**config.mk**
```make
export PLATFORM = asap7
export DESIGN_NAME = nt_trigger_pipe
export DESIGN_NICKNAME = d
export VERILOG_FILES = /design/src/rtl/nt_trig_pkg.sv /design/src/rtl/nt_pipe_stage.sv /design/src/rtl/nt_trigger_pipe.sv
export SDC_FILE = /design/constraint.sdc
export NUM_CORES = 1
export LEC_CHECK = 0
export BUFFER_PORTS_ARGS = -buffer_cell BUFx2_ASAP7_75t_R
export CAP_MARGIN = 0
export CORE_MARGIN = 1
export CORE_UTILIZATION = 35
export CORNER = BC
export CTS_BUF_LIST = BUFx16f_ASAP7_75t_R
export CTS_CLUSTER_SIZE = 20
export DETAILED_ROUTE_END_ITERATION = 10
export SLEW_MARGIN = 20
export SYNTH_ARGS = -nofsm -noshare
export SYNTH_HDL_FRONTEND = slang
export SYNTH_HIERARCHICAL = 1
export SYNTH_MINIMUM_KEEP_SIZE = 0
export SYNTH_SLANG_ARGS = --single-unit
export TNS_END_PERCENT = 5
```
**constraint.sdc**
```tcl
# times in ps, capacitances in fF
create_clock -name CLK -period 200 [get_ports CLK]
set_input_delay 30 -clock CLK [delete_from_list [all_inputs] [get_ports CLK]]
set_output_delay 30 -clock CLK [all_outputs]
set_load 1 [all_outputs]
```
**src/rtl/nt_trig_pkg.sv**
```systemverilog
// Shared types for the Nt trigger pipeline: FSM state enum and the width of its encoding.
package nt_trig_pkg;

  localparam int STATE_W = 2;

  // Encoding 3 is unused; the FSM treats it as IDLE.
  typedef enum logic [STATE_W-1:0] {
    IDLE  = 2'd0,
    COUNT = 2'd1,
    FIRED = 2'd2
  } nt_trig_state_e;

endpackage

```
**src/rtl/nt_pipe_stage.sv**
```systemverilog
// One W-bit pipeline register with async active-low reset, synchronous clear and advance enable.
module nt_pipe_stage #(
  parameter int W = 4
) (
  input  logic         clk,
  input  logic         rst_n,
  input  logic         en,
  input  logic         clr,
  input  logic [W-1:0] d,
  output logic [W-1:0] q
);

  // NOTE: sequential state uses non-blocking assignment so every stage samples its
  // neighbour's pre-edge value; blocking here would collapse the pipeline into one stage.
  always_ff @(posedge clk or negedge rst_n) begin
    if (!rst_n) begin
      q <= '0;
    end else if (clr) begin
      q <= '0;
    end else if (en) begin
      q <= d;
    end
  end

endmodule

```
**src/rtl/nt_trigger_pipe.sv**
```systemverilog
// CH-channel NAND pipeline of DEPTH stages feeding a run-length trigger FSM.
// Optional build macro NT_TRIG_STICKY_EN keeps FIRED latched until clr_i or RSTB.
module nt_trigger_pipe
  import nt_trig_pkg::*;
#(
  parameter int CH     = 4,
  parameter int DEPTH  = 3,
  parameter int CNT_W  = 8,
  parameter int THRESH = 16
) (
  input  logic               CLK,
  input  logic               RSTB,
  input  logic               en_i,
  input  logic               clr_i,
  input  logic [CH-1:0]      a_i,
  input  logic [CH-1:0]      b_i,
  output logic [CH-1:0]      out_o,
  output logic               valid_o,
  output logic [CNT_W-1:0]   cnt_o,
  output logic [STATE_W-1:0] state_o,
  output logic               trig_o
);

  localparam logic [CNT_W-1:0] THRESH_C  = CNT_W'(THRESH);
  localparam logic [CNT_W-1:0] THRESH_M1 = CNT_W'(THRESH - 1);
  localparam logic [CNT_W-1:0] CNT_ONE   = CNT_W'(1);

  // pipe[0] is the combinational NAND; pipe[k] is the output of stage k-1.
  logic [DEPTH:0][CH-1:0] pipe;
  logic [DEPTH-1:0]       valid_sr;
  nt_trig_state_e         state_q;
  logic                   cond;

  assign pipe[0] = ~(a_i & b_i);

  for (genvar g = 0; g < DEPTH; g++) begin : g_stage
    nt_pipe_stage #(.W(CH)) u_stage (
      .clk  (CLK),
      .rst_n(RSTB),
      .en   (en_i),
      .clr  (clr_i),
      .d    (pipe[g]),
      .q    (pipe[g+1])
    );
  end

  assign out_o   = pipe[DEPTH];
  assign valid_o = valid_sr[DEPTH-1];
  assign state_o = state_q;

  // A shift of 1s rather than a counter: it saturates for free once full.
  always_ff @(posedge CLK or negedge RSTB) begin
    if (!RSTB) begin
      valid_sr <= '0;
    end else if (clr_i) begin
      valid_sr <= '0;
    end else if (en_i) begin
      valid_sr <= (valid_sr << 1) | DEPTH'(1);
    end
  end

  // Qualifier is built from registered outputs only, so the FSM never sees a NAND glitch.
  assign cond = valid_o & (&out_o);

  always_ff @(posedge CLK or negedge RSTB) begin
    if (!RSTB) begin
      state_q <= IDLE;
      cnt_o   <= '0;
      trig_o  <= 1'b0;
    end else if (clr_i) begin
      state_q <= IDLE;
      cnt_o   <= '0;
      trig_o  <= 1'b0;
    end else if (en_i) begin
      case (state_q)
        COUNT: begin
          if (!cond) begin
            state_q <= IDLE;
            cnt_o   <= '0;
            trig_o  <= 1'b0;
          end else if (cnt_o == THRESH_M1) begin
            state_q <= FIRED;
            cnt_o   <= THRESH_C;
            trig_o  <= 1'b1;
          end else if (cnt_o != '1) begin
            cnt_o <= cnt_o + CNT_ONE;
          end
        end
        FIRED: begin
`ifdef NT_TRIG_STICKY_EN
          state_q <= FIRED;
`else
          if (!cond) begin
            state_q <= IDLE;
            cnt_o   <= '0;
            trig_o  <= 1'b0;
          end
`endif
        end
        default: begin
          // IDLE, and the unused encoding which behaves exactly like it.
          if (cond) begin
            cnt_o <= CNT_ONE;
            if (THRESH == 1) begin
              state_q <= FIRED;
              trig_o  <= 1'b1;
            end else begin
              state_q <= COUNT;
              trig_o  <= 1'b0;
            end
          end else begin
            state_q <= IDLE;
            cnt_o   <= '0;
            trig_o  <= 1'b0;
          end
        end
      endcase
    end
  end

endmodule

```
; ---- Word level (Yosys, flattened, before mapping)
; Index checks and enable logic that the tools add are counted.
[classes]
n_addsub = 1
n_mul = 0
n_div = 0
n_lt_le_gt_ge = 0
n_eq_ne = 7
shift = 0
muxes = 29
bitwise = 3
reduce_logical = 4
[ops]
columns = cell, count
row1 = $mux W8, 6
row2 = $mux W4, 6
row3 = $pmux W8 S2, 1
row4 = $mux W2, 5
row5 = $add A8 B1 Y8 const B, 1
row6 = $eq A8 B4 Y1 const B, 1
row7 = $ne A8 B8 Y1 const B, 1
row8 = $mux W1, 7
row9 = $mux W3, 2
row10 = $reduce_and A3 Y1, 2
row11 = $ne A5 B5 Y1 const B, 1
row12 = $and A4 B4 Y4, 1
row13 = $ne A4 B4 Y1 const B, 1
row14 = $not A4 Y4, 1
row15 = $pmux W2 S2, 1
row16 = $reduce_and A4 Y1, 1
row17 = $ne A3 B3 Y1 const B, 1
row18 = $eq A2 B1 Y1 const B, 1
row19 = $eq A2 B2 Y1 const B, 1
row20 = $pmux W1 S2, 1
row21 = $reduce_bool A2 Y1, 1
row22 = $and A1 B1 Y1, 1
[totals]
ff_bits = 26
latch_bits = 0
mem_bits_rw = 0
romBits = 0
inputBits = 12
output_inout_bits = 16
elab_cells = 51
memories = 0

; ---- Logic depth before layout (Yosys ltp)
; Gate-level depths: netlist of the first run.
[logic_depth]
word_depth = 7
ltp_mapped = 7
ltp_nobuf = 6

; ---- Cells and area by module
; The synthesis of the first run kept the hierarchy.
[modules_own_cells]
columns = mod, n_inst, cells_per_inst, area_per_inst_um2, seq_area_each_um2
row1 = nt_trigger_pipe, 1, 90, 11.941, 4.928
row2 = nt_pipe_stage, 3, 22, 3.047, 1.516

; ---- Worst setup path before layout of the first run
; OpenSTA, ideal clock, no wires.
[synth_path]
path_kind = register -> register
start = register cnt_o[0]
end = register cnt_o[0]
setup_ps = 15.1
arrival_time_ps = 196.0
t_required_ps = 184.9
path_slack_ps = -11.1
path_stages_with_launch = 7
path_buffers = 1
synth_period_minus_slack_ps = 211.1
path_cell_list = DFFASRHQNx1 > BUFx6f > OR4x2 > OR5x1 > OR3x1 > OA211x2 > AOI21x1
[synth_between]
elab_chain_len = 7
[synth_rtl]
columns = element, line
row1 = start: declaration, nt_trigger_pipe.sv:19  ; output logic [CNT_W-1:0] cnt_o,
row2 = start signal: assignment, nt_trigger_pipe.sv:86  ; cnt_o <= cnt_o + CNT_ONE;
row3 = $add A8 B1 Y8, nt_trigger_pipe.sv:86
row4 = $mux W8, nt_trigger_pipe.sv:85  ; end else if (cnt_o != '1) begin
row5 = $mux W8, nt_trigger_pipe.sv:81  ; end else if (cnt_o == THRESH_M1) begin
row6 = $mux W8, nt_trigger_pipe.sv:77  ; if (!cond) begin
row7 = $pmux W8 S2, nt_trigger_pipe.sv:75  ; case (state_q)
row8 = $mux W8, nt_trigger_pipe.sv:74  ; end else if (en_i) begin
row9 = $mux W8, nt_trigger_pipe.sv:70  ; end else if (clr_i) begin
; Parallel ways exist; a longest one is shown, timed or not. The select of a mux whose other input is x is not followed.
; A chain may end at the register's enable or synchronous reset.

; ---- Final worst setup path of the first run
[layout_path]
start = register g_stage[2].u_stage.q[2]
end = register cnt_o[0]
[layout_between]
elab_chain_len = 6
[layout_rtl]
columns = element, line
row1 = start: declaration, nt_pipe_stage.sv:10  ; output logic [W-1:0] q
row2 = start signal: assignment, nt_pipe_stage.sv:17  ; q <= '0;
row3 = start signal: assignment, nt_pipe_stage.sv:19  ; q <= '0;
row4 = start signal: assignment, nt_pipe_stage.sv:21  ; q <= d;
row5 = $reduce_and A4 Y1 (*), nt_trigger_pipe.sv:63  ; assign cond = valid_o & (&out_o);
row6 = $and A1 B1 Y1 (*), nt_trigger_pipe.sv:63
row7 = $mux W1 or $mux W8 (tied branches), "nt_trigger_pipe.sv:102, nt_trigger_pipe.sv:77"
row8 = $pmux W8 S2, nt_trigger_pipe.sv:75
row9 = $mux W8, nt_trigger_pipe.sv:74
row10 = $mux W8, nt_trigger_pipe.sv:70
; Every way passes the cells marked *; elsewhere a longest branch is shown, timed or not. The select of a mux whose other input is x is not followed.

==> impl_metrics.json, run 1 <==
{
  "outcome": "complete, no violations",
  "p_per_area_mw_per_mm2": 14500,
  "drtIter0Drc": 28,
  "fin_setup_tns_ps": 0,
  "clock_sinks": 25,
  "rows": 28,
  "synth_area_per_cell_um2": 0.135,
  "grt-ovfl-total": 0,
  "netlist_area_um2": 21.1,
  "power_frac_clock": 0.534,
  "cts_tree": "done",
  "vdd_drop_max_uv": 4610,
  "grt_pass1_wl_um": 617,
  "m2_length_um": 159,
  "p_sw_uw": 107,
  "grt_pass1_vias": 1343,
  "holdWs_ps": 11.4,
  "crit_buf_inv": 3,
  "syn_to_final_growth_pct": 27.1,
  "fin_crit_ps": 200,
  "dp_hpwl_um": 273,
  "m3_length_um": 169,
  "gp_congestion": 0.545,
  "leakage_nw": 13.8,
  "coreArea_um2": 58.4,
  "cp_slowest_cell": "OR5x1",
  "setup_viol_count_final": 0,
  "final_cell_mix": "INVx1, BUFx2, DFFASRHQNx1, TIEHIx1, NAND2x1",
  "fin_cells": 268,
  "nets": 225,
  "io-pin-count": 28,
  "cp_common_cell": "INVx1",
  "cts_root_buf": "BUFx16f",
  "die_area_um2": 95.3,
  "required_ps": 216,
  "cp_cell_sequence": "INVx1 > INVx1 > OR5x1 > BUFx3 > OA22x2 > OA211x2 > AOI21x1",
  "wl_per_cell_um": 1.38,
  "ys_ff_latch": 25,
  "wirelength_um": 369,
  "dieHeight_um": 9.76,
  "drc": 0,
  "drv_cap": 0,
  "ant_nets": 0,
  "swShare": 0.275,
  "fmax_mhz": 5000,
  "cp.arrival_ps": 215,
  "initial_core_util": 0.361,
  "via_count": 1488,
  "worstSetupStartpointType": "register",
  "maxSlewHeadroom": 0.727,
  "netlist_instances": 156,
  "finClkSkew_ps": 1.11,
  "hold_violations": 0,
  "drive_gt1_frac": 0.321,
  "clock_latency_ps": 29,
  "cp_max_fo": 5,
  "power_frac_comb": 0.142,
  "port_buffers": 27,
  "synth_cell_types": 26,
  "rsz0062_at_grt": "yes",
  "path_class": "reg -> reg",
  "grt_usage": 0.0508,
  "fin_crit_sh": 1.00,
  "wl_m4_um": 17,
  "design_area_um2": 26.8,
  "viasPerCell": 5.55,
  "dpl-instance-area_um2": 25.4,
  "dp.cells": 261,
  "clk_pin_slew_ps": 9,
  "cts.htree.levels": 1,
  "cp_slowest_stage_delay_ps": 45,
  "slew_viol_final": 0,
  "worstMarginPinSlew_ps": 87.3,
  "antenna_cells": 0,
  "final_core_util": 0.459,
  "hp-class": "in -> async",
  "num-fill-cells": 332,
  "final_common_cell": "INVx1",
  "synth.yosys.seq_area_share": 0.450,
  "drtPass1Iterations": 2,
  "crit_family": "compound AO/OA/AOI/OAI gates",
  "critPathCaptureType": "register",
  "cts_buffers": 3,
  "yosys_warnings": 35,
  "cts_buffer_depth": 2,
  "grt_max_degree": 31,
  "p_seq_frac": 0.324,
  "dieWidth_um": 9.76,
  "power.internal_uw": 282
}
[worst paths after layout]
path,start,end,slack (ps),cells past startpoint
max reg2reg,g_stage[2].u_stage/q[2],cnt_o[0],0.04,7
min,RSTB,g_stage[0].u_stage/q[1],11,1
max,g_stage[2].u_stage/q[2],cnt_o[0],0.04,7
min in group CLK,b_i[3],g_stage[0].u_stage/q[3],19,4
max in group asynchronous,RSTB,cnt_o[4],170,1
min reg2reg,state_o[0],state_o[0],45,1
[cell families after synthesis]
family                 count (synthesis)  synth area share
other                                  4           0.00830
AO/OA/AOI/OAI                         35             0.189
AND/OR/NAND/NOR                       55             0.243
flip-flops                            25             0.450
XOR/XNOR                               1           0.00761
buffers and inverters                 36             0.102
[cells in the mapped netlist]
cell type    count  area, um^2
OR2x4            1       0.117
AND4x2           2       0.233
INVx1           29        1.27
AND5x1           2       0.233
NOR2x1           4       0.350
BUFx6f           5       0.729
OR3x1            3       0.262
DFFASRHQNx1     25        9.48
OA22x2           2       0.292
OAI21x1          1       0.117
NAND2x1         25        2.19
OR3x4            1       0.131
OR5x1            2       0.233
AND4x1           2       0.204
AO21x1           8       0.700
BUFx3            1      0.0875
OA21x2           2       0.204
TIEHIx1          4       0.175
AOI211x1         1       0.175
OR4x2            1       0.117
BUFx2            1      0.0729
XOR2x2           1       0.160
OAI22x1          2       0.292
AOI21x1         15        1.75
OR2x2           12        1.05
OA211x2          4       0.467
[power groups by stage]
stage	clock network, mW	registers, mW	logic (mW)
2_1_floorplan	0	0.128	0.0397
3_3_place_gp	0	0.128	0.0541
3_5_place_dp	0	0.128	0.0541
4_1_cts	0.210	0.126	0.0542
5_1_grt	0.215	0.126	0.0588
6_report	0.208	0.126	0.0551
[what timing repair did]
action,4_1_cts,5_1_grt
resized for setup,0,2
pin swaps,0,4
setup endpoints to repair,1,4
setup buffers,0,3
hold buffers,0,0
[routing by layer]
layer  vias up  part of all wire  GRT usage
M4          24             0.046     0.0101
M7           -                 0          0
M6           0                 0          0
M1         584                 -          -
M3          69              0.46     0.0909
M2         811              0.43      0.120
M5           0             0.062     0.0290
[area by class of cell]
class | count | area, um^2 | share of cell area
Timing Repair Buffer | 38 | 2.99 | 0.112
Sequential cell | 25 | 9.48 | 0.354
Clock inverter | 1 | 0.0437 | 0.00163
Tap cell | 56 | 1.63 | 0.0609
Inverter | 29 | 1.27 | 0.0473
Tie cell | 25 | 1.09 | 0.0408
Multi-Input combinational cell | 91 | 9.33 | 0.348
Clock buffer | 3 | 0.962 | 0.0359
[worst reg2reg max path, stage delays in order, from the launching register on]
cell and delay (ps):
DFFASRHQNx1 42, INVx1 11, INVx1 7, OR5x1 46, BUFx3 20, OA22x2 23, OA211x2 29, AOI21x1 9
[state kept, by name, summed over array words and instances (netlist names)]
name	count
trig_o	1
valid_sr	3
g_stage.u_stage/q	12
state_o	1
cnt_o	8
[through the flow]
step / setup WS, ps / power [mW]
5_1_grt: -5.44 / 0.400
3_3_place_gp: 4.13 / 0.182
3_5_place_dp: 0.852 / 0.182
6_report: 0.0371 / 0.389
2_1_floorplan: -5.56 / 0.167
4_1_cts: -0.122 / 0.391
No activity file was read; power rests on OpenSTA's default activity.
==> inputs of run 2 (changes only) <==
==> constraint.sdc (replaced) <==
# times in ps, capacitances in fF
create_clock -name CLK -period 200 [get_ports CLK]
set_input_delay 40 -clock CLK [delete_from_list [all_inputs] [get_ports CLK]]
set_output_delay 40 -clock CLK [all_outputs]
set_load 1 [all_outputs]
==> impl_metrics.json, run 2 (synthesized netlist as in run 1, its figures left out) <==
{
  "timing.rr.start": "g_stage[2].u_stage/q[0]",
  "grt_pass1_vias": 1395,
  "cp_slowest_cell": "OR5x2",
  "largest_reg_flops": 12,
  "grt_pass1_wl_um": 620,
  "cts_buffers": 3,
  "final_cell_mix": "INVx1, BUFx2, NAND2x1, DFFASRHQNx1, TIEHIx1",
  "final_common_cell": "INVx1",
  "drtIter0Drc": 25,
  "drv_cap": 0,
  "cp_cell_sequence": "INVx1 > NAND2x1 > OR5x2 > AOI211x1 > BUFx3 > AO21x1 > OA21x2",
  "viasPerCell": 5.61,
  "drtPass1Iterations": 2,
  "gp_congestion": 0.558,
  "drc": 0,
  "hold_violations": 0,
  "final_core_util": 0.459,
  "cp_slowest_stage_delay_ps": 45,
  "coreArea_um2": 58.4,
  "cts_tree": "done",
  "drive_gt1_frac": 0.324,
  "num-fill-cells": 332,
  "required_ps": 215,
  "worst_slack_ps": -1.33,
  "leakage_nw": 13.7,
  "grt-ovfl-total": 0,
  "wl_m4_um": 18,
  "violations": "setup timing",
  "rows": 28,
  "fin_crit_sh": 1.01,
  "cp_max_fo": 6,
  "fmax_mhz": 4970,
  "holdBufCountCts": 0,
  "cts_root_buf": "BUFx16f",
  "path_class": "reg -> reg",
  "clk_pin_slew_ps": 9,
  "port_buffers": 27,
  "dieWidth_um": 9.76,
  "ant_nets": 0,
  "setup_viol_count_final": 1,
  "worstMarginPinSlew_ps": 85.2,
  "cp-endpoint": "cnt_o[6]",
  "place_ws_ps": -0.362,
  "initial_core_util": 0.361,
  "hp-class": "in -> async",
  "clock_latency_ps": 29,
  "die_area_um2": 95.3,
  "io-pin-count": 28,
  "r2r_end": "cnt_o[6]",
  "rrSetupSlack_ps": -1,
  "r2r_cells": 7,
  "dp_hpwl_um": 275,
  "m2_length_um": 157,
  "setup.worst_path.start": "g_stage[2].u_stage/q[0]",
  "top_register": "g_stage.u_stage/q",
  "finClkSkew_ps": 1.19,
  "cts.htree.levels": 1,
  "fin_total_pwr_uw": 389,
  "fin_crit_ps": 201,
  "slew_viol_final": 0,
  "fin_setup_tns_ps": -1.33,
  "grt_max_degree": 31,
  "clock_sinks": 25,
  "nets": 226,
  "rsz0062_at_grt": "yes",
  "largestRegisters": "g_stage.u_stage/q (12), cnt_o (8), valid_sr (3)",
  "critPathCaptureType": "register",
  "outcome": "finished, violations left",
  "syn_to_final_growth_pct": 27.0,
  "worstSetupStartpointType": "register",
  "via_count": 1510,
  "cp.arrival_ps": 217,
  "grt_usage": 0.0503,
  "wl_per_cell_um": 1.38,
  "m3_length_um": 173,
  "antenna_cells": 0,
  "cts_buffer_depth": 2,
  "holdWs_ps": 21.7,
  "dieHeight_um": 9.76,
  "wirelength_um": 372,
  "p_per_area_mw_per_mm2": 14500,
  "maxSlewHeadroom": 0.734,
  "vdd_drop_max_uv": 5290
}
## run 2: stage by stage
stage / std cells / area [um^2]
after floorplan: 177 / 22.0
after global placement: 262 / 25.5
after detailed placement: 262 / 25.5
after CTS: 268 / 26.7
after global routing: 269 / 26.8
final: 269 / 26.8
## run 2: final cells by class
class,instances,area [um^2],share of cell area
clock inverter,1,0.0437,0.00163
multi-input combinational,91,9.29,0.347
sequential,25,9.48,0.354
inverter,29,1.27,0.0474
timing repair buffer,39,3.02,0.113
tap,56,1.63,0.0610
tie,25,1.09,0.0408
clock buffer,3,0.962,0.0359
## run 2: what timing repair did
item,in CTS,in global routing
pin swaps,3,5
endpoints found under the setup margin,2,3
gates resized for setup,0,1
setup buffers,2,1
## run 2: report_power, final
part,leakage [nW],switching (mW),internal [mW]
registers,2.59,0.00377,0.122
clock network,0.995,0.0698,0.138
logic,10.1,0.0336,0.0213
total,13.7,0.107,0.282
## run 2: layer usage
layer  vias to the layer above  global-route usage  part of all wire
M2                         829               0.115              0.42
M4                          27             0.00928             0.048
M7                           -                   0                 0
M1                         586                   -                 -
M3                          68              0.0951              0.47
M5                           0              0.0277             0.059
M6                           0                   0                 0
## run 2: how the worst min path moves through the flow
stage / start / endpoint / slack [ps] / cells after the start
detailed placement: state_o[0] / state_o[0] / 45 / 1
finish: RSTB / g_stage[0].u_stage/q[1] / 22 / 1
CTS: RSTB / valid_sr[1] / 24 / 1
floorplan: RSTB / cnt_o[0] / 23 / 0
global placement: state_o[0] / state_o[0] / 45 / 1
global route: RSTB / g_stage[0].u_stage/q[1] / 25 / 1
## run 2: critical path, delay by kind of cell, from the launching register on
family | cells | cell delay [ps]
flops | 1 | 42
simple gates | 2 | 52
compound gates | 3 | 59
buf+inv | 2 | 33
==> inputs of run 3 (changes only) <==
Settings changed: CTS_BUF_LIST BUFx16f_ASAP7_75t_R to unset.
Clock period 200 ps to 220 ps, I/O delays scaled along.
==> impl_metrics.json, run 3 (synthesized netlist as in run 1, its figures left out) <==
{
  "cp.arrival_ps": 230,
  "grt-ovfl-total": 0,
  "r2r_cells": 6,
  "gp_congestion": 0.556,
  "wirelength_um": 364,
  "fin_crit_ps": 206,
  "holdWs_ps": 10.7,
  "timing.rr.start": "g_stage[2].u_stage/q[0]",
  "swShare": 0.374,
  "dp.cells": 260,
  "slew_viol_final": 0,
  "setup.worst_path.start": "g_stage[2].u_stage/q[0]",
  "syn_to_final_growth_pct": 21.6,
  "largest_reg_flops": 12,
  "path_class": "reg -> reg",
  "clk_pin_slew_ps": 36,
  "worstMarginPinSlew_ps": 79.5,
  "power_frac_clock": 0.331,
  "drc": 0,
  "drive_gt1_frac": 0.308,
  "fmax_mhz": 4860,
  "port_buffers": 27,
  "grt_max_degree": 26,
  "power_frac_comb": 0.199,
  "p_per_area_mw_per_mm2": 9390,
  "cts_root_buf": "BUFx2",
  "setup_viol_count_final": 0,
  "dieHeight_um": 9.76,
  "outcome": "complete, no violations",
  "clock_sinks": 25,
  "leakage_nw": 12.4,
  "ant_nets": 0,
  "postCtsSetupRepairBufs": 0,
  "place_ws_ps": 23.2,
  "cts_buffers": 3,
  "fin_total_pwr_uw": 241,
  "cts.htree.levels": 1,
  "cp_max_fo": 6,
  "top_register": "g_stage.u_stage/q",
  "maxSlewHeadroom": 0.752,
  "nets": 221,
  "grt_pass1_vias": 1342,
  "worstSetupStartpointType": "register",
  "grt_usage": 0.0483,
  "hold_violations": 0,
  "final_common_cell": "BUFx2",
  "rsz0062_at_grt": "no",
  "worst_slack_ps": 14.1,
  "grt_pass1_wl_um": 599,
  "largestRegisters": "g_stage.u_stage/q (12), cnt_o (8), valid_sr (3)",
  "wl_per_cell_um": 1.38,
  "holdBufCountCts": 0,
  "critPathCaptureType": "register",
  "io-pin-count": 28,
  "die_area_um2": 95.3,
  "antenna_cells": 0,
  "p_seq_frac": 0.470,
  "clock_latency_ps": 39,
  "viasPerCell": 5.59,
  "cts_tree": "done",
  "r2r_end": "cnt_o[5]",
  "p_sw_uw": 90.0,
  "coreArea_um2": 58.4,
  "hp-class": "in -> async",
  "required_ps": 244,
  "drtIter0Drc": 32,
  "via_count": 1476,
  "finClkSkew_ps": 4.92,
  "drtPass1Iterations": 4,
  "cts_resized": 0,
  "cts_buffer_depth": 2,
  "rows": 28,
  "power.internal_uw": 151,
  "fin_crit_sh": 0.936,
  "fin_cells": 264,
  "final_cell_mix": "BUFx2, INVx1, NAND2x1, DFFASRHQNx1, TIEHIx1",
  "dieWidth_um": 9.76,
  "initial_core_util": 0.361,
  "vdd_drop_max_uv": 2430,
  "fin_setup_tns_ps": 0,
  "drv_cap": 0,
  "rrSetupSlack_ps": 14,
  "dp_hpwl_um": 281
}
run 3: final cells by class:
cell class	count	area, um^2
clock buffer	3	0.219
clock inverter	1	0.102
fill	338	32.7
inverter	29	1.27
multi-input combinational	91	9.27
sequential	25	9.48
tap	56	1.63
tie	25	1.09
timing repair buffer	34	2.58
run 3: worst max path at each step:
stage / to / slack (ps) / depth (start not counted)
after floorplan: cnt_o[0] / 9 / 6
after global placement: cnt_o[5] / 26 / 6
after detailed placement: cnt_o[5] / 23 / 6
after CTS: cnt_o[5] / 16 / 6
after global routing: cnt_o[5] / 8 / 6
final: cnt_o[5] / 14 / 6
run 3: worst max-delay path, cell delays in order, from the launching register on:
cell,delay (ps)
DFFASRHQNx1,47
INVx1,12
NAND2x1,7
OR5x1,45
AOI211x1,33
AND5x1,35
AO21x1,12
run 3: through the flow:
| stage | utilization | instance area [um^2] |
|---|---|---|
| 6_report | 0.439 | 25.6 |
| 5_1_grt | 0.439 | 25.6 |
| 4_1_cts | 0.439 | 25.6 |
| 3_5_place_dp | 0.434 | 25.3 |
| 3_3_place_gp | 0.434 | 25.3 |
| 2_1_floorplan | - | 22.0 |
run 3: routing by layer:
layer	GRT usage	routed length (um)
M2	0.111	148
M3	0.0913	168
M4	0.0110	25
M5	0.0237	21
M6	0	0
M7	0	0
run 3: power by group through the flow:
stage          Sequential (mW)  Combinational, mW  Clock (mW)
6_report                 0.113             0.0479      0.0797
2_1_floorplan            0.116             0.0361           0
5_1_grt                  0.113             0.0509      0.0868
4_1_cts                  0.113             0.0486      0.0830
3_5_place_dp             0.116             0.0485           0
3_3_place_gp             0.116             0.0484           0
